$ cat src/rtl/avalon_st_enforcer_pkg.sv
// Shared types and helpers for the Avalon-ST framing enforcer.
package avalon_st_enforcer_pack;

  typedef enum logic [1:0] {
    IDLE   = 2'd0,
    IN_MSG = 2'd1,
    DROP   = 2'd2
  } state_t;

  // Width of the empty field; a one-byte beat still carries a 1-bit empty.
  function automatic int log2up_func(input int n);
    return (n <= 1) ? 1 : $clog2(n);
  endfunction

endpackage

$ cat src/rtl/avalon_st_enforcer_if.sv
// Avalon-ST stream bundle with master (source) and slave (sink) views.
interface avalon_st_if #(
  parameter int DATA_WIDTH_IN_BYTES = 16
);
  localparam int EMPTY_W = avalon_st_enforcer_pack::log2up_func(DATA_WIDTH_IN_BYTES);

  // A beat transfers on a rising edge where valid & rdy. The master holds all
  // fields stable while valid & ~rdy; rdy may depend combinationally on state.
  logic [8*DATA_WIDTH_IN_BYTES-1:0] data;
  logic                             valid;
  logic                             rdy;
  logic                             sop;
  logic                             eop;
  logic [EMPTY_W-1:0]               empty;

  modport master (output data, valid, sop, eop, empty, input rdy);
  modport slave  (input data, valid, sop, eop, empty, output rdy);
endinterface

$ cat src/rtl/avalon_st_enforcer_out_stage.sv
// Output register of the enforcer: loads a beat when told, drains on rdy.
module avalon_st_out_stage #(
  parameter type beat_t = logic
) (
  input  logic  clk,
  input  logic  rst,
  input  logic  load,
  input  beat_t beat_in,
  input  logic  rdy,
  output logic  valid,
  output beat_t beat
);

  // The caller only asserts load when the stage is empty or draining this cycle.
  always_ff @(posedge clk or negedge rst) begin
    if (!rst) begin
      valid <= 1'b0;
      beat  <= beat_t'('0);
    end else if (load) begin
      valid <= 1'b1;
      beat  <= beat_in;
    end else if (rdy) begin
      valid <= 1'b0;
    end
  end

endmodule

$ cat src/rtl/avalon_st_enforcer.sv
// Packet-framing enforcer: repairs or drops beats so downstream always sees
// sop-first, single-eop packets no longer than MAX_MSG_LEN_IN_WORDS.
module avalon_st_enforcer
  import avalon_st_enforcer_pack::*;
#(
  parameter int DATA_WIDTH_IN_BYTES  = 16,
  parameter int MAX_MSG_LEN_IN_WORDS = 256,
  parameter int ERR_CNT_WIDTH        = 16
) (
  input  logic                     clk,
  input  logic                     rst,
  avalon_st_if.slave               untrusted_msg,
  avalon_st_if.master              enforced_msg,
  output logic                     missing_sop_error,
  output logic                     double_sop_error,
  output logic                     msg_too_long_error,
  output logic [ERR_CNT_WIDTH-1:0] missing_sop_cnt,
  output logic [ERR_CNT_WIDTH-1:0] double_sop_cnt,
  output logic [ERR_CNT_WIDTH-1:0] too_long_cnt,
  output state_t                   dbg_state
);

  localparam int DW = 8 * DATA_WIDTH_IN_BYTES;
  localparam int EW = log2up_func(DATA_WIDTH_IN_BYTES);
  localparam int CW = $clog2(MAX_MSG_LEN_IN_WORDS + 1);

  typedef struct packed {
    logic [DW-1:0] data;
    logic          sop;
    logic          eop;
    logic [EW-1:0] empty;
  } beat_t;

  state_t        state, next_state;
  logic [CW-1:0] word_cnt, cnt_next;
  beat_t         hold_beat, load_beat, xfer_beat, out_beat;
  logic          hold_valid, out_valid;
  logic          in_fire, out_free, hold_xfer, hold_load, force_close;
  logic          missing_next, double_next, too_long_next;

  assign out_free          = ~out_valid | enforced_msg.rdy;
  assign untrusted_msg.rdy = ~hold_valid | out_free;
  assign in_fire           = untrusted_msg.valid & untrusted_msg.rdy;
  // A non-eop beat must wait for the next accepted beat to learn whether it ends the packet.
  assign hold_xfer         = hold_valid & out_free & (hold_beat.eop | in_fire);
  assign dbg_state         = state;

  always_comb begin
    next_state      = state;
    cnt_next        = word_cnt;
    hold_load       = 1'b0;
    force_close     = 1'b0;
    missing_next    = 1'b0;
    double_next     = 1'b0;
    too_long_next   = 1'b0;
    load_beat.data  = untrusted_msg.data;
    load_beat.sop   = untrusted_msg.sop;
    load_beat.eop   = untrusted_msg.eop;
    load_beat.empty = untrusted_msg.eop ? untrusted_msg.empty : '0;
    if (in_fire) begin
      case (state)
        IN_MSG: begin
          hold_load = 1'b1;
          if (untrusted_msg.sop) begin
            force_close = 1'b1;
            double_next = 1'b1;
            cnt_next    = CW'(1);
          end else begin
            cnt_next    = word_cnt + CW'(1);
          end
        end
        default: begin
          if (untrusted_msg.sop) begin
            hold_load = 1'b1;
            cnt_next  = CW'(1);
          end else if (state == IDLE) begin
            missing_next = 1'b1;
          end else if (untrusted_msg.eop) begin
            next_state = IDLE;
          end
        end
      endcase
      if (hold_load) begin
        if (load_beat.eop) begin
          next_state = IDLE;
        end else if (cnt_next == CW'(MAX_MSG_LEN_IN_WORDS)) begin
          load_beat.eop   = 1'b1;
          load_beat.empty = '0;
          too_long_next   = 1'b1;
          next_state      = DROP;
        end else begin
          next_state = IN_MSG;
        end
      end
    end
  end

  // A sop inside an open packet closes the held beat on its way out.
  always_comb begin
    xfer_beat = hold_beat;
    if (force_close) begin
      xfer_beat.eop   = 1'b1;
      xfer_beat.empty = '0;
    end
  end

  always_ff @(posedge clk or negedge rst) begin
    if (!rst) begin
      state      <= IDLE;
      word_cnt   <= '0;
      hold_valid <= 1'b0;
      hold_beat  <= '0;
    end else begin
      state    <= next_state;
      word_cnt <= cnt_next;
      if (hold_load) begin
        hold_valid <= 1'b1;
        hold_beat  <= load_beat;
      end else if (hold_xfer) begin
        hold_valid <= 1'b0;
      end
    end
  end

  always_ff @(posedge clk or negedge rst) begin
    if (!rst) begin
      missing_sop_error  <= 1'b0;
      double_sop_error   <= 1'b0;
      msg_too_long_error <= 1'b0;
      missing_sop_cnt    <= '0;
      double_sop_cnt     <= '0;
      too_long_cnt       <= '0;
    end else begin
      missing_sop_error  <= missing_next;
      double_sop_error   <= double_next;
      msg_too_long_error <= too_long_next;
      if (missing_next && missing_sop_cnt != '1)
        missing_sop_cnt <= missing_sop_cnt + ERR_CNT_WIDTH'(1);
      if (double_next && double_sop_cnt != '1)
        double_sop_cnt <= double_sop_cnt + ERR_CNT_WIDTH'(1);
      if (too_long_next && too_long_cnt != '1)
        too_long_cnt <= too_long_cnt + ERR_CNT_WIDTH'(1);
    end
  end

  avalon_st_out_stage #(.beat_t(beat_t)) u_out_stage (
    .clk     (clk),
    .rst     (rst),
    .load    (hold_xfer),
    .beat_in (xfer_beat),
    .rdy     (enforced_msg.rdy),
    .valid   (out_valid),
    .beat    (out_beat)
  );

  assign enforced_msg.valid = out_valid;
  assign enforced_msg.data  = out_beat.data;
  assign enforced_msg.sop   = out_beat.sop;
  assign enforced_msg.eop   = out_beat.eop;
  assign enforced_msg.empty = out_beat.empty;

endmodule
$ cat src/flat_wrapper.sv
// flat-port wrapper written by rule: the top's interface ports become plain ports
module avalon_st_enforcer_flat import avalon_st_enforcer_pack::*;
#(
  parameter int DATA_WIDTH_IN_BYTES  = 16,
  parameter int MAX_MSG_LEN_IN_WORDS = 256,
  parameter int ERR_CNT_WIDTH        = 16
)
  (clk, rst, missing_sop_error, double_sop_error, msg_too_long_error, missing_sop_cnt, double_sop_cnt, too_long_cnt, dbg_state, untrusted_msg_data, untrusted_msg_valid, untrusted_msg_sop, untrusted_msg_eop, untrusted_msg_empty, untrusted_msg_rdy, enforced_msg_data, enforced_msg_valid, enforced_msg_sop, enforced_msg_eop, enforced_msg_empty, enforced_msg_rdy);
  avalon_st_if #(.DATA_WIDTH_IN_BYTES(DATA_WIDTH_IN_BYTES)) untrusted_msg_i ();
  avalon_st_if #(.DATA_WIDTH_IN_BYTES(DATA_WIDTH_IN_BYTES)) enforced_msg_i ();
  input  logic clk;
  input  logic rst;
  output logic missing_sop_error;
  output logic double_sop_error;
  output logic msg_too_long_error;
  output logic [ERR_CNT_WIDTH-1:0] missing_sop_cnt;
  output logic [ERR_CNT_WIDTH-1:0] double_sop_cnt;
  output logic [ERR_CNT_WIDTH-1:0] too_long_cnt;
  output state_t dbg_state;
  input wire logic [$bits(untrusted_msg_i.data)-1:0] untrusted_msg_data;
  input wire logic [$bits(untrusted_msg_i.valid)-1:0] untrusted_msg_valid;
  input wire logic [$bits(untrusted_msg_i.sop)-1:0] untrusted_msg_sop;
  input wire logic [$bits(untrusted_msg_i.eop)-1:0] untrusted_msg_eop;
  input wire logic [$bits(untrusted_msg_i.empty)-1:0] untrusted_msg_empty;
  output wire logic [$bits(untrusted_msg_i.rdy)-1:0] untrusted_msg_rdy;
  output wire logic [$bits(enforced_msg_i.data)-1:0] enforced_msg_data;
  output wire logic [$bits(enforced_msg_i.valid)-1:0] enforced_msg_valid;
  output wire logic [$bits(enforced_msg_i.sop)-1:0] enforced_msg_sop;
  output wire logic [$bits(enforced_msg_i.eop)-1:0] enforced_msg_eop;
  output wire logic [$bits(enforced_msg_i.empty)-1:0] enforced_msg_empty;
  input wire logic [$bits(enforced_msg_i.rdy)-1:0] enforced_msg_rdy;
  assign untrusted_msg_i.data = untrusted_msg_data;
  assign untrusted_msg_i.valid = untrusted_msg_valid;
  assign untrusted_msg_i.sop = untrusted_msg_sop;
  assign untrusted_msg_i.eop = untrusted_msg_eop;
  assign untrusted_msg_i.empty = untrusted_msg_empty;
  assign untrusted_msg_rdy = untrusted_msg_i.rdy;
  assign enforced_msg_data = enforced_msg_i.data;
  assign enforced_msg_valid = enforced_msg_i.valid;
  assign enforced_msg_sop = enforced_msg_i.sop;
  assign enforced_msg_eop = enforced_msg_i.eop;
  assign enforced_msg_empty = enforced_msg_i.empty;
  assign enforced_msg_i.rdy = enforced_msg_rdy;
  avalon_st_enforcer #(.DATA_WIDTH_IN_BYTES(DATA_WIDTH_IN_BYTES), .MAX_MSG_LEN_IN_WORDS(MAX_MSG_LEN_IN_WORDS), .ERR_CNT_WIDTH(ERR_CNT_WIDTH)) u_core (.clk(clk), .rst(rst), .untrusted_msg(untrusted_msg_i), .enforced_msg(enforced_msg_i), .missing_sop_error(missing_sop_error), .double_sop_error(double_sop_error), .msg_too_long_error(msg_too_long_error), .missing_sop_cnt(missing_sop_cnt), .double_sop_cnt(double_sop_cnt), .too_long_cnt(too_long_cnt), .dbg_state(dbg_state));
endmodule
$ cat config.mk
export PLATFORM = asap7
export DESIGN_NAME = avalon_st_enforcer_flat
export DESIGN_NICKNAME = d
export VERILOG_FILES = /design/src/rtl/avalon_st_enforcer_pkg.sv /design/src/rtl/avalon_st_enforcer_if.sv /design/src/rtl/avalon_st_enforcer_out_stage.sv /design/src/rtl/avalon_st_enforcer.sv /design/src/flat_wrapper.sv
export SDC_FILE = /design/constraint.sdc
export NUM_CORES = 1
export LEC_CHECK = 0
export CAP_MARGIN = 20
export CORE_ASPECT_RATIO = 1.2
export CORE_MARGIN = 1
export CORE_UTILIZATION = 47
export CORNER = BC
export CTS_CLUSTER_DIAMETER = 25
export DETAILED_ROUTE_END_ITERATION = 8
export DONT_BUFFER_PORTS = 1
export SLEW_MARGIN = 20
export SYNTH_ARGS = -nofsm -noshare
export SYNTH_HDL_FRONTEND = slang
export SYNTH_HIERARCHICAL = 1
export SYNTH_MINIMUM_KEEP_SIZE = 0
export SYNTH_SLANG_ARGS = --single-unit
$ cat constraint.sdc
# times in ps, capacitances in fF
create_clock -name clk -period 310 [get_ports clk]
set_input_delay 15.5 -clock clk [delete_from_list [all_inputs] [get_ports clk]]
set_output_delay 15.5 -clock clk [all_outputs]
set_load 3 [all_outputs]
==> reports/qor.yml, run 1 <==
finalHoldViolCount: 1
numCtsBuffers: 18
rrSetupSlack_ps: -19
grt_max_degree: 333
outcome: "complete, but fails checks"
pwr-share-comb: 0.434
p_per_area_nw_per_um2: 23380
cts_buffer_depth: 3
syn_to_final_growth_pct: 28.75
yosysWarnings: 34
swShare: 0.3558
vias_per_cell: 6.469
final.min_clock_period_ps: 328.6
placedCellCount: 1942
initial_core_util: 0.4760
path_clk_slew_ps: 18
final_cells: 2540
clock_latency_ps: 68
intPower_mw: 4.274
first_pass_iters: 4
grt_pass1_vias: 14350
dp_hpwl_mm: 3.207
diodes: 0
vias: 16430
failed_checks: "hold timing, slew limit, setup timing"
max_slew.worst_pin.slew_ps: 464.0
cts_root_buffer: "BUFx8"
final_cell_mix: "569 x BUFx2, 339 x INVx1, 332 x DFFASRHQNx1, 332 x TIEHIx1, 220 x AO21x1"
wirelength_mm: 5.266
cts_setup_buffers: 0
grt_pass1_wl_mm: 7.773
holdCritPathClass: "input pin to async pin"
drcViolationCount: 0
syn_area_um2: 220.4
yosysSeqAreaShare: 0.5711
finalClockSkew_ps: 7.046
reg2regPathDepth: 8
final_nets: 2492
top_layer: "M7"
cp.arrival_ps: 381
grt_setup_unrepaired: "no"
gr-total-overflow: 0
netlist_instances: 1500
ys.flop_type: "DFFASRHQNx1"
wl_m3_mm: 2.617
hold_ws_ps: -0.2816
maxCapViolCount: 0
io-pin-count: 327
period_share: 1.060
multiInputGateArea_um2: 71.66
drive_above_1_share: 0.3766
grt_usage: 0.1065
final-setup-viol-count: 30
gp_congestion: 0.5554
cts.sinks: 332
drtAntennaViolNets: 0
worstSetupStartpointType: "flip-flop"
cts_resized: 0
tns_ps: -370.3
io_buffers: 0
r2r_end: "u_core/hold_beat[88]$_DFFE_PN0P_"
wl_per_cell_um: 2.073
die_height_um: 25.72
drv_slew: 109
netlist-cell-type-count: 41
cts_tree: "done"
cp.required_ps: 363
slew_headroom: -0.4500
cts_max_level: 1
cp-end-kind: "flip-flop"
fmax_mhz: 3043
power.leakage_nw: 134.8
synth_seq_cells: 332
rows: 87
async_flop_share: 1.000
ir_worst_vdd_mv: 8.186
dieWidth_um: 21.77
dp_slack_ps: 37.20
p_sw_mw: 2.360
core_um2: 463.0
n_fill_cell: 2412
drtIter0Drc: 386
pwr-share-clk: 0.182
setup_ws_ps: -18.62
ctsHoldBuffers: 396
die_area_um2: 559.8
regArea_um2: 125.9
dr_wl_m4_um: 606
layout_commonest_cell: "BUFx2"
final_util: 0.6128
m2Wirelength_mm: 1.853
syn_area_per_cell_um2: 0.1469
path_class: "flip-flop to flip-flop"
cp_max_fo: 65
reg2reg_from: "u_core/u_out_stage/valid$_DFFE_PN0P_"
pwr-share-seq: 0.384
[registers in the layout, indices dropped and copies added (netlist names), 2 cells and up]
register,flops
u_core/dbg_state,2
u_core/double_sop_cnt,16
u_core/hold_beat,134
u_core/missing_sop_cnt,16
u_core/too_long_cnt,16
u_core/u_out_stage/beat,134
u_core/word_cnt,9
[cell usage after synthesis, types with 6 or more instances]
cell         number  share of area
OR4x1            14         0.0065
AND2x2          145          0.058
OR5x1             7         0.0037
OR3x1            22         0.0087
AND3x1          148          0.059
XNOR2x2          30          0.022
AND4x2            8         0.0042
INVx1           340          0.067
OAI21x1          14         0.0074
BUFx4f            6         0.0032
OA21x2            8         0.0037
AO21x2           60          0.028
DFFASRHQNx1     332           0.57
BUFx2            65          0.022
NOR2x1           18         0.0071
BUFx12f           7         0.0083
OR2x2             8         0.0032
NAND2x1           8         0.0032
AO21x1          221          0.088
[metal layers]
metal,vias to the layer above,GRT usage
M1,6039,-
M2,9040,0.2413
M3,1131,0.2169
M4,215,0.03829
M5,4,0.02694
M6,2,0
M7,-,0
[area by class of cell]
class                   instances  area share
well taps                     174     0.01788
clock inverters                 3    0.001028
flip-flops and latches        332      0.4436
inverters                     343     0.05339
clock buffers                  29     0.02513
repair buffers                585      0.1553
tie cells                     332     0.05118
multi-input cells             742      0.2526
[per-stage QoR]
stage	area (um^2)	power, mW	hold slack (ps)
5_1_grt	283.7	6.830	-0.7981
6_report	283.7	6.634	-0.2816
4_1_cts	270.6	6.526	-63.93
3_5_place_dp	234.3	4.961	7.348
3_3_place_gp	234.3	4.945	6.494
2_1_floorplan	234.8	4.804	-1.404
[worst max-delay path, stage by stage (launching register included)]
cell,delay [ps]
DFFASRHQNx1,47
INVx1,25
INVx1,15
OA31x2,30
BUFx3,33
NAND2x2,21
BUFx6f,20
AO21x1,30
BUFx2,14
[logic make-up (layout without fill, tap and decap cells)]
kind of cell / Yosys count / after routing / synth area share
XOR/XNOR: 35 / 35 / 0.02580
other: 2 / 332 / 0.0003970
AO/OA/AOI/OAI: 319 / 319 / 0.1389
flip-flops: 332 / 332 / 0.5711
buffers and inverters: 424 / 960 / 0.1037
AND/OR/NAND/NOR: 388 / 388 / 0.1601
[worst max path at each step]
stage                                                     from                               endpoint  slack, ps  cells past startpoint
after CTS                 u_core/u_out_stage/valid$_DFFE_PN0P_      u_core/hold_beat[108]$_DFFE_PN0P_         34                      9
after floorplan           u_core/u_out_stage/valid$_DFFE_PN0P_  u_core/double_sop_cnt[13]$_DFFE_PN0P_         56                      9
final                     u_core/u_out_stage/valid$_DFFE_PN0P_       u_core/hold_beat[88]$_DFFE_PN0P_        -19                      8
after detailed placement       u_core/dbg_state[1]$_DFFE_PN0P_     u_core/too_long_cnt[3]$_DFFE_PN0P_         37                      7
after global routing      u_core/u_out_stage/valid$_DFFE_PN0P_      u_core/hold_beat[130]$_DFFE_PN0P_          4                      9
after global placement    u_core/u_out_stage/valid$_DFFE_PN0P_       u_core/hold_beat[78]$_DFFE_PN0P_         29                      7
[power by group through the flow]
stage / Sequential [mW] / Clock (mW) / Combinational (mW)
after CTS: 2.55 / 1.22 / 2.76
after floorplan: 2.55 / 0 / 2.25
final: 2.55 / 1.21 / 2.88
after global placement: 2.58 / 0 / 2.37
after detailed placement: 2.58 / 0 / 2.38
after global routing: 2.57 / 1.26 / 3.00
Power figures use the tool's default switching activity.
==> run 2: changes to the inputs <==
--- a/config.mk
+++ b/config.mk
@@ -13,6 +13,7 @@
 export CTS_CLUSTER_DIAMETER = 25
 export DETAILED_ROUTE_END_ITERATION = 8
 export DONT_BUFFER_PORTS = 1
+export PLACE_DENSITY = 0.67
 export SLEW_MARGIN = 20
 export SYNTH_ARGS = -nofsm -noshare
 export SYNTH_HDL_FRONTEND = slang
==> constraint.sdc (replaced) <==
# times in ps, capacitances in fF
create_clock -name clk -period 290 [get_ports clk]
set_input_delay 14.5 -clock clk [delete_from_list [all_inputs] [get_ports clk]]
set_output_delay 14.5 -clock clk [all_outputs]
set_load 3 [all_outputs]
==> reports/qor.yml, run 2 (synthesis results as in run 1) <==
outcome: "complete, but fails checks"
failed_checks: "slew limit"
final_util: 0.6171
r2r_end: "u_core/hold_beat[59]$_DFFE_PN0P_"
io_buffers: 0
cts_max_level: 1
dp_hpwl_mm: 3.223
cp_max_fo: 66
n_fill_cell: 2256
cp.required_ps: 343
vias: 16660
dieWidth_um: 21.77
gp_congestion: 0.5737
layout_commonest_cell: "BUFx2"
grt_max_degree: 333
numCtsBuffers: 18
gr-total-overflow: 0
tns_ps: 0
final.min_clock_period_ps: 285.6
finalHoldViolCount: 0
drtIter0Drc: 418
wirelength_mm: 5.272
die_area_um2: 559.8
grt_pass1_wl_mm: 7.726
drv_slew: 41
die_height_um: 25.72
ir_worst_vdd_mv: 7.631
vias_per_cell: 6.509
reg_top3: "u_core/hold_beat: 134 flops, u_core/u_out_stage/beat: 134 flops"
cp.arrival_ps: 339
initial_core_util: 0.4760
period_share: 0.9849
multiInputGateArea_um2: 71.66
final_nets: 2513
drive_above_1_share: 0.3818
slew_headroom: -0.1517
syn_to_final_growth_pct: 29.65
reg2reg_from: "u_core/dbg_state[0]$_DFFE_PN0P_"
final_cell_mix: "582 x BUFx2, 339 x INVx1, 332 x DFFASRHQNx1, 332 x TIEHIx1, 220 x AO21x1"
first_pass_iters: 4
regArea_um2: 125.9
io-pin-count: 327
dr_wl_m4_um: 589
core_um2: 463.0
finalClockSkew_ps: 6.877
maxCapViolCount: 0
hold_ws_ps: 2.113
clock_latency_ps: 67
cts_buffer_depth: 3
fmax_mhz: 3501
cts.sinks: 332
path_clk_slew_ps: 15
wl_per_cell_um: 2.059
rrSetupSlack_ps: 4
worstSetupStartpointType: "flip-flop"
diodes: 0
grt_setup_unrepaired: "no"
rows: 87
reg2regPathDepth: 8
grt_usage: 0.1045
power.leakage_nw: 136.5
drtAntennaViolNets: 0
drcViolationCount: 0
cts_root_buffer: "BUFx8"
grt_pass1_vias: 14660
p_per_area_nw_per_um2: 24880
final-setup-viol-count: 0
max_slew.worst_pin.slew_ps: 368.6
path_class: "flip-flop to flip-flop"
holdCritPathClass: "input pin to async pin"
wl_m3_mm: 2.725
cts_tree: "done"
fin_total_pwr_mw: 7.108
m2Wirelength_mm: 1.726
cp-end-kind: "flip-flop"
==> run 2: changes by cell type in the layout (fill, tap and decap cells not counted), sizes merged <==
cell | previous run | this run
BUF | 614 | 633
INV | 346 | 347
==> run 2: worst max-delay path by stage <==
stage               slack (ps)                                  from                                     to  cells after the start
global route                 5  u_core/u_out_stage/valid$_DFFE_PN0P_       u_core/hold_beat[87]$_DFFE_PN0P_                      8
detailed placement          31  u_core/double_sop_cnt[1]$_DFFE_PN0P_  u_core/double_sop_cnt[11]$_DFFE_PN0P_                      6
CTS                         24       u_core/dbg_state[0]$_DFFE_PN0P_       u_core/hold_beat[57]$_DFFE_PN0P_                      8
floorplan                   36  u_core/u_out_stage/valid$_DFFE_PN0P_  u_core/double_sop_cnt[13]$_DFFE_PN0P_                      9
finish                       4       u_core/dbg_state[0]$_DFFE_PN0P_       u_core/hold_beat[59]$_DFFE_PN0P_                      8
global placement            34  u_core/double_sop_cnt[1]$_DFFE_PN0P_  u_core/double_sop_cnt[11]$_DFFE_PN0P_                      6
==> run 2: worst max-delay path, stage by stage (launching register included) <==
cell	delay [ps]
DFFASRHQNx1	54
INVx2	24
AO21x2	32
BUFx6f	25
BUFx6f	36
AND3x1	21
BUFx2	15
AO21x1	11
BUFx2	13
==> run 2: what timing repair did <==
item,CTS,global route
setup buffers,0,0
gates resized for setup,0,0
endpoints found under the hold margin,504,271
hold buffers,398,184
==> run 2: area by class of cell <==
cell class	count	share of cell area
well taps	174	0.01776
tie cells	332	0.05083
clock buffers	27	0.02460
inverters	343	0.05302
clock inverters	4	0.001429
flip-flops and latches	332	0.4405
repair buffers	606	0.1611
multi-input cells	742	0.2508
==> run 2: per-layer routing <==
| metal | vias to the layer above | track usage | part of all wire |
|---|---|---|---|
| M2 | 9146 | 0.2278 | 0.33 |
| M6 | 0 | 0 | 0 |
| M5 | 0 | 0.03065 | 0.044 |
| M1 | 6081 | - | - |
| M4 | 246 | 0.03430 | 0.11 |
| M3 | 1189 | 0.2192 | 0.52 |
| M7 | - | 0.0004962 | 0 |
==> run 2: metrics by stage <==
stage	setup WS [ps]	std cells	instance area, um^2
floorplan	36.21	1830	234.8
global route	5.279	2560	285.7
detailed placement	30.92	1945	234.9
finish	4.373	2560	285.7
global placement	34.05	1945	234.9
CTS	23.51	2374	271.3
==> run 2: where the power goes <==
part / internal [mW] / leakage, nW / total, mW / switching [mW]
registers: 2.48 / 37.8 / 2.73 / 0.250
logic: 1.41 / 91.5 / 3.09 / 1.68
clock network: 0.686 / 7.23 / 1.29 / 0.607
==> run 3: changes to the inputs <==
--- a/config.mk
+++ b/config.mk
@@ -13,7 +13,8 @@
 export CTS_CLUSTER_DIAMETER = 25
 export DETAILED_ROUTE_END_ITERATION = 8
 export DONT_BUFFER_PORTS = 1
-export PLACE_DENSITY = 0.67
+export GPL_ROUTABILITY_DRIVEN = 0
+export PLACE_DENSITY_LB_ADDON = 0.15
 export SLEW_MARGIN = 20
 export SYNTH_ARGS = -nofsm -noshare
 export SYNTH_HDL_FRONTEND = slang
==> reports/qor.yml, run 3 (synthesis results as in run 1) <==
outcome: "complete, but fails checks"
failed_checks: "slew limit, setup timing"
clock_latency_ps: 68
holdCritPathClass: "input pin to flip-flop"
grt_pass1_wl_mm: 7.797
die_height_um: 25.72
wirelength_mm: 5.220
placedCellCount: 1950
slew_headroom: -0.1267
rows: 87
fin_total_pwr_mw: 7.004
ir_worst_vdd_mv: 7.309
first_pass_iters: 4
setup_ws_ps: -50.59
layout_commonest_cell: "BUFx2"
cts_root_buffer: "BUFx8"
period_share: 1.174
dp_hpwl_mm: 3.300
cts_setup_buffers: 0
cp.required_ps: 350
drcViolationCount: 0
syn_to_final_growth_pct: 29.08
fmax_mhz: 2936
path_class: "flip-flop to flip-flop"
vias_per_cell: 6.460
io_buffers: 0
rrSetupSlack_ps: -51
hold_path.startpoint: "untrusted_msg_data[43]"
path_clk_slew_ps: 19
cts_buffer_depth: 3
cts_tree: "done"
reg_top3: "u_core/hold_beat: 134 flops, u_core/u_out_stage/beat: 134 flops"
die_area_um2: 559.8
drive_above_1_share: 0.3774
maxCapViolCount: 0
p_per_area_nw_per_um2: 24620
finalHoldViolCount: 0
worstSetupStartpoint: "u_core/dbg_state[1]$_DFFE_PN0P_"
final_cell_mix: "563 x BUFx2, 339 x INVx1, 332 x DFFASRHQNx1, 332 x TIEHIx1, 220 x AO21x1"
drtIter0Drc: 429
wl_per_cell_um: 2.053
gr-total-overflow: 0
diodes: 0
grt_setup_unrepaired: "no"
drv_slew: 28
hold_ws_ps: 1.327
final_cells: 2543
cts.sinks: 332
numCtsBuffers: 17
grt_pass1_vias: 14450
max_slew.worst_pin.slew_ps: 360.5
cp_max_fo: 93
power.leakage_nw: 135.5
drtAntennaViolNets: 0
io-pin-count: 327
n_fill_cell: 2339
initial_core_util: 0.4760
vias: 16430
final-setup-viol-count: 52
place_area_um2: 235.9
cp-end-kind: "flip-flop"
final_cell_area_um2: 284.5
final.min_clock_period_ps: 340.6
grt_usage: 0.1065
reg2reg_from: "u_core/dbg_state[1]$_DFFE_PN0P_"
cts_max_level: 1
final_nets: 2497
core_um2: 463.0
worstSetupStartpointType: "flip-flop"
finalClockSkew_ps: 7.237
dieWidth_um: 21.77
grt_max_degree: 155
cp.arrival_ps: 400
==> run 3: changes by cell type in the layout (fill, tap and decap cells not counted), moves of 2 or more <==
cell and delta:
BUFx16f -2, BUFx24 +2, BUFx6f -2, BUFx3 +5
BUFx2 -19, BUFx8 -2
==> run 3: cell type report <==
type	count	area, um^2	area share
clock inverters	6	0.7582	0.002665
multi-input cells	742	71.66	0.2519
clock buffers	23	6.080	0.02137
well taps	174	5.074	0.01784
tie cells	332	14.52	0.05105
repair buffers	591	45.37	0.1595
inverters	343	15.15	0.05325
flip-flops and latches	332	125.9	0.4424
==> run 3: final timing paths <==
| check | endpoint | cells after the start |
|---|---|---|
| worst max-delay path | u_core/hold_beat[39]$_DFFE_PN0P_ | 7 |
| worst min-delay path | u_core/hold_beat[49]$_DFFE_PN0P_ | 6 |
| worst max register to register | u_core/hold_beat[39]$_DFFE_PN0P_ | 7 |
| worst min register to register | u_core/missing_sop_cnt[15]$_DFFE_PN0P_ | 1 |
| max in group asynchronous | u_core/double_sop_cnt[9]$_DFFE_PN0P_ | 6 |
| min in group asynchronous | u_core/hold_beat[41]$_DFFE_PN0P_ | 5 |
==> run 3: metal layers <==
metal | track usage | wire, um | up-vias
M7 | 0 | 0 | -
M6 | 0 | 0 | 0
M5 | 0.02837 | 200 | 0
M4 | 0.03795 | 609 | 208
M3 | 0.2211 | 2652 | 1131
M2 | 0.2352 | 1757 | 9043
M1 | - | - | 6047
==> run 3: where the power goes <==
group	internal, mW	leakage (nW)	switching, mW	total (mW)
logic	1.42	91.3	1.67	3.08
registers	2.47	37.8	0.246	2.72
clock network	0.600	6.39	0.600	1.20
==> run 3: critical path, stage by stage (launching register included) <==
cell and delay (ps):
DFFASRHQNx1 55, BUFx3 26, AO21x2 27, BUFx6f 23
AND3x1 46, BUFx2 15, AO21x1 16, BUFx2 14
==> run 3: through the flow <==
| stage | setup TNS, ps | setup WS (ps) | util |
|---|---|---|---|
| floorplan | 0 | 36.21 | - |
| global placement | 0 | 33.02 | 0.5095 |
| CTS | 0 | 27.41 | 0.5868 |
| finish | -1582 | -50.59 | 0.6144 |
| detailed placement | 0 | 28.49 | 0.5095 |
| global route | 0 | 11.03 | 0.6144 |
==> run 3: what timing repair did <==
item | in CTS | in global routing
hold buffers | 397 | 165
endpoints found under the hold margin | 504 | 135
resized for setup | 0 | 0
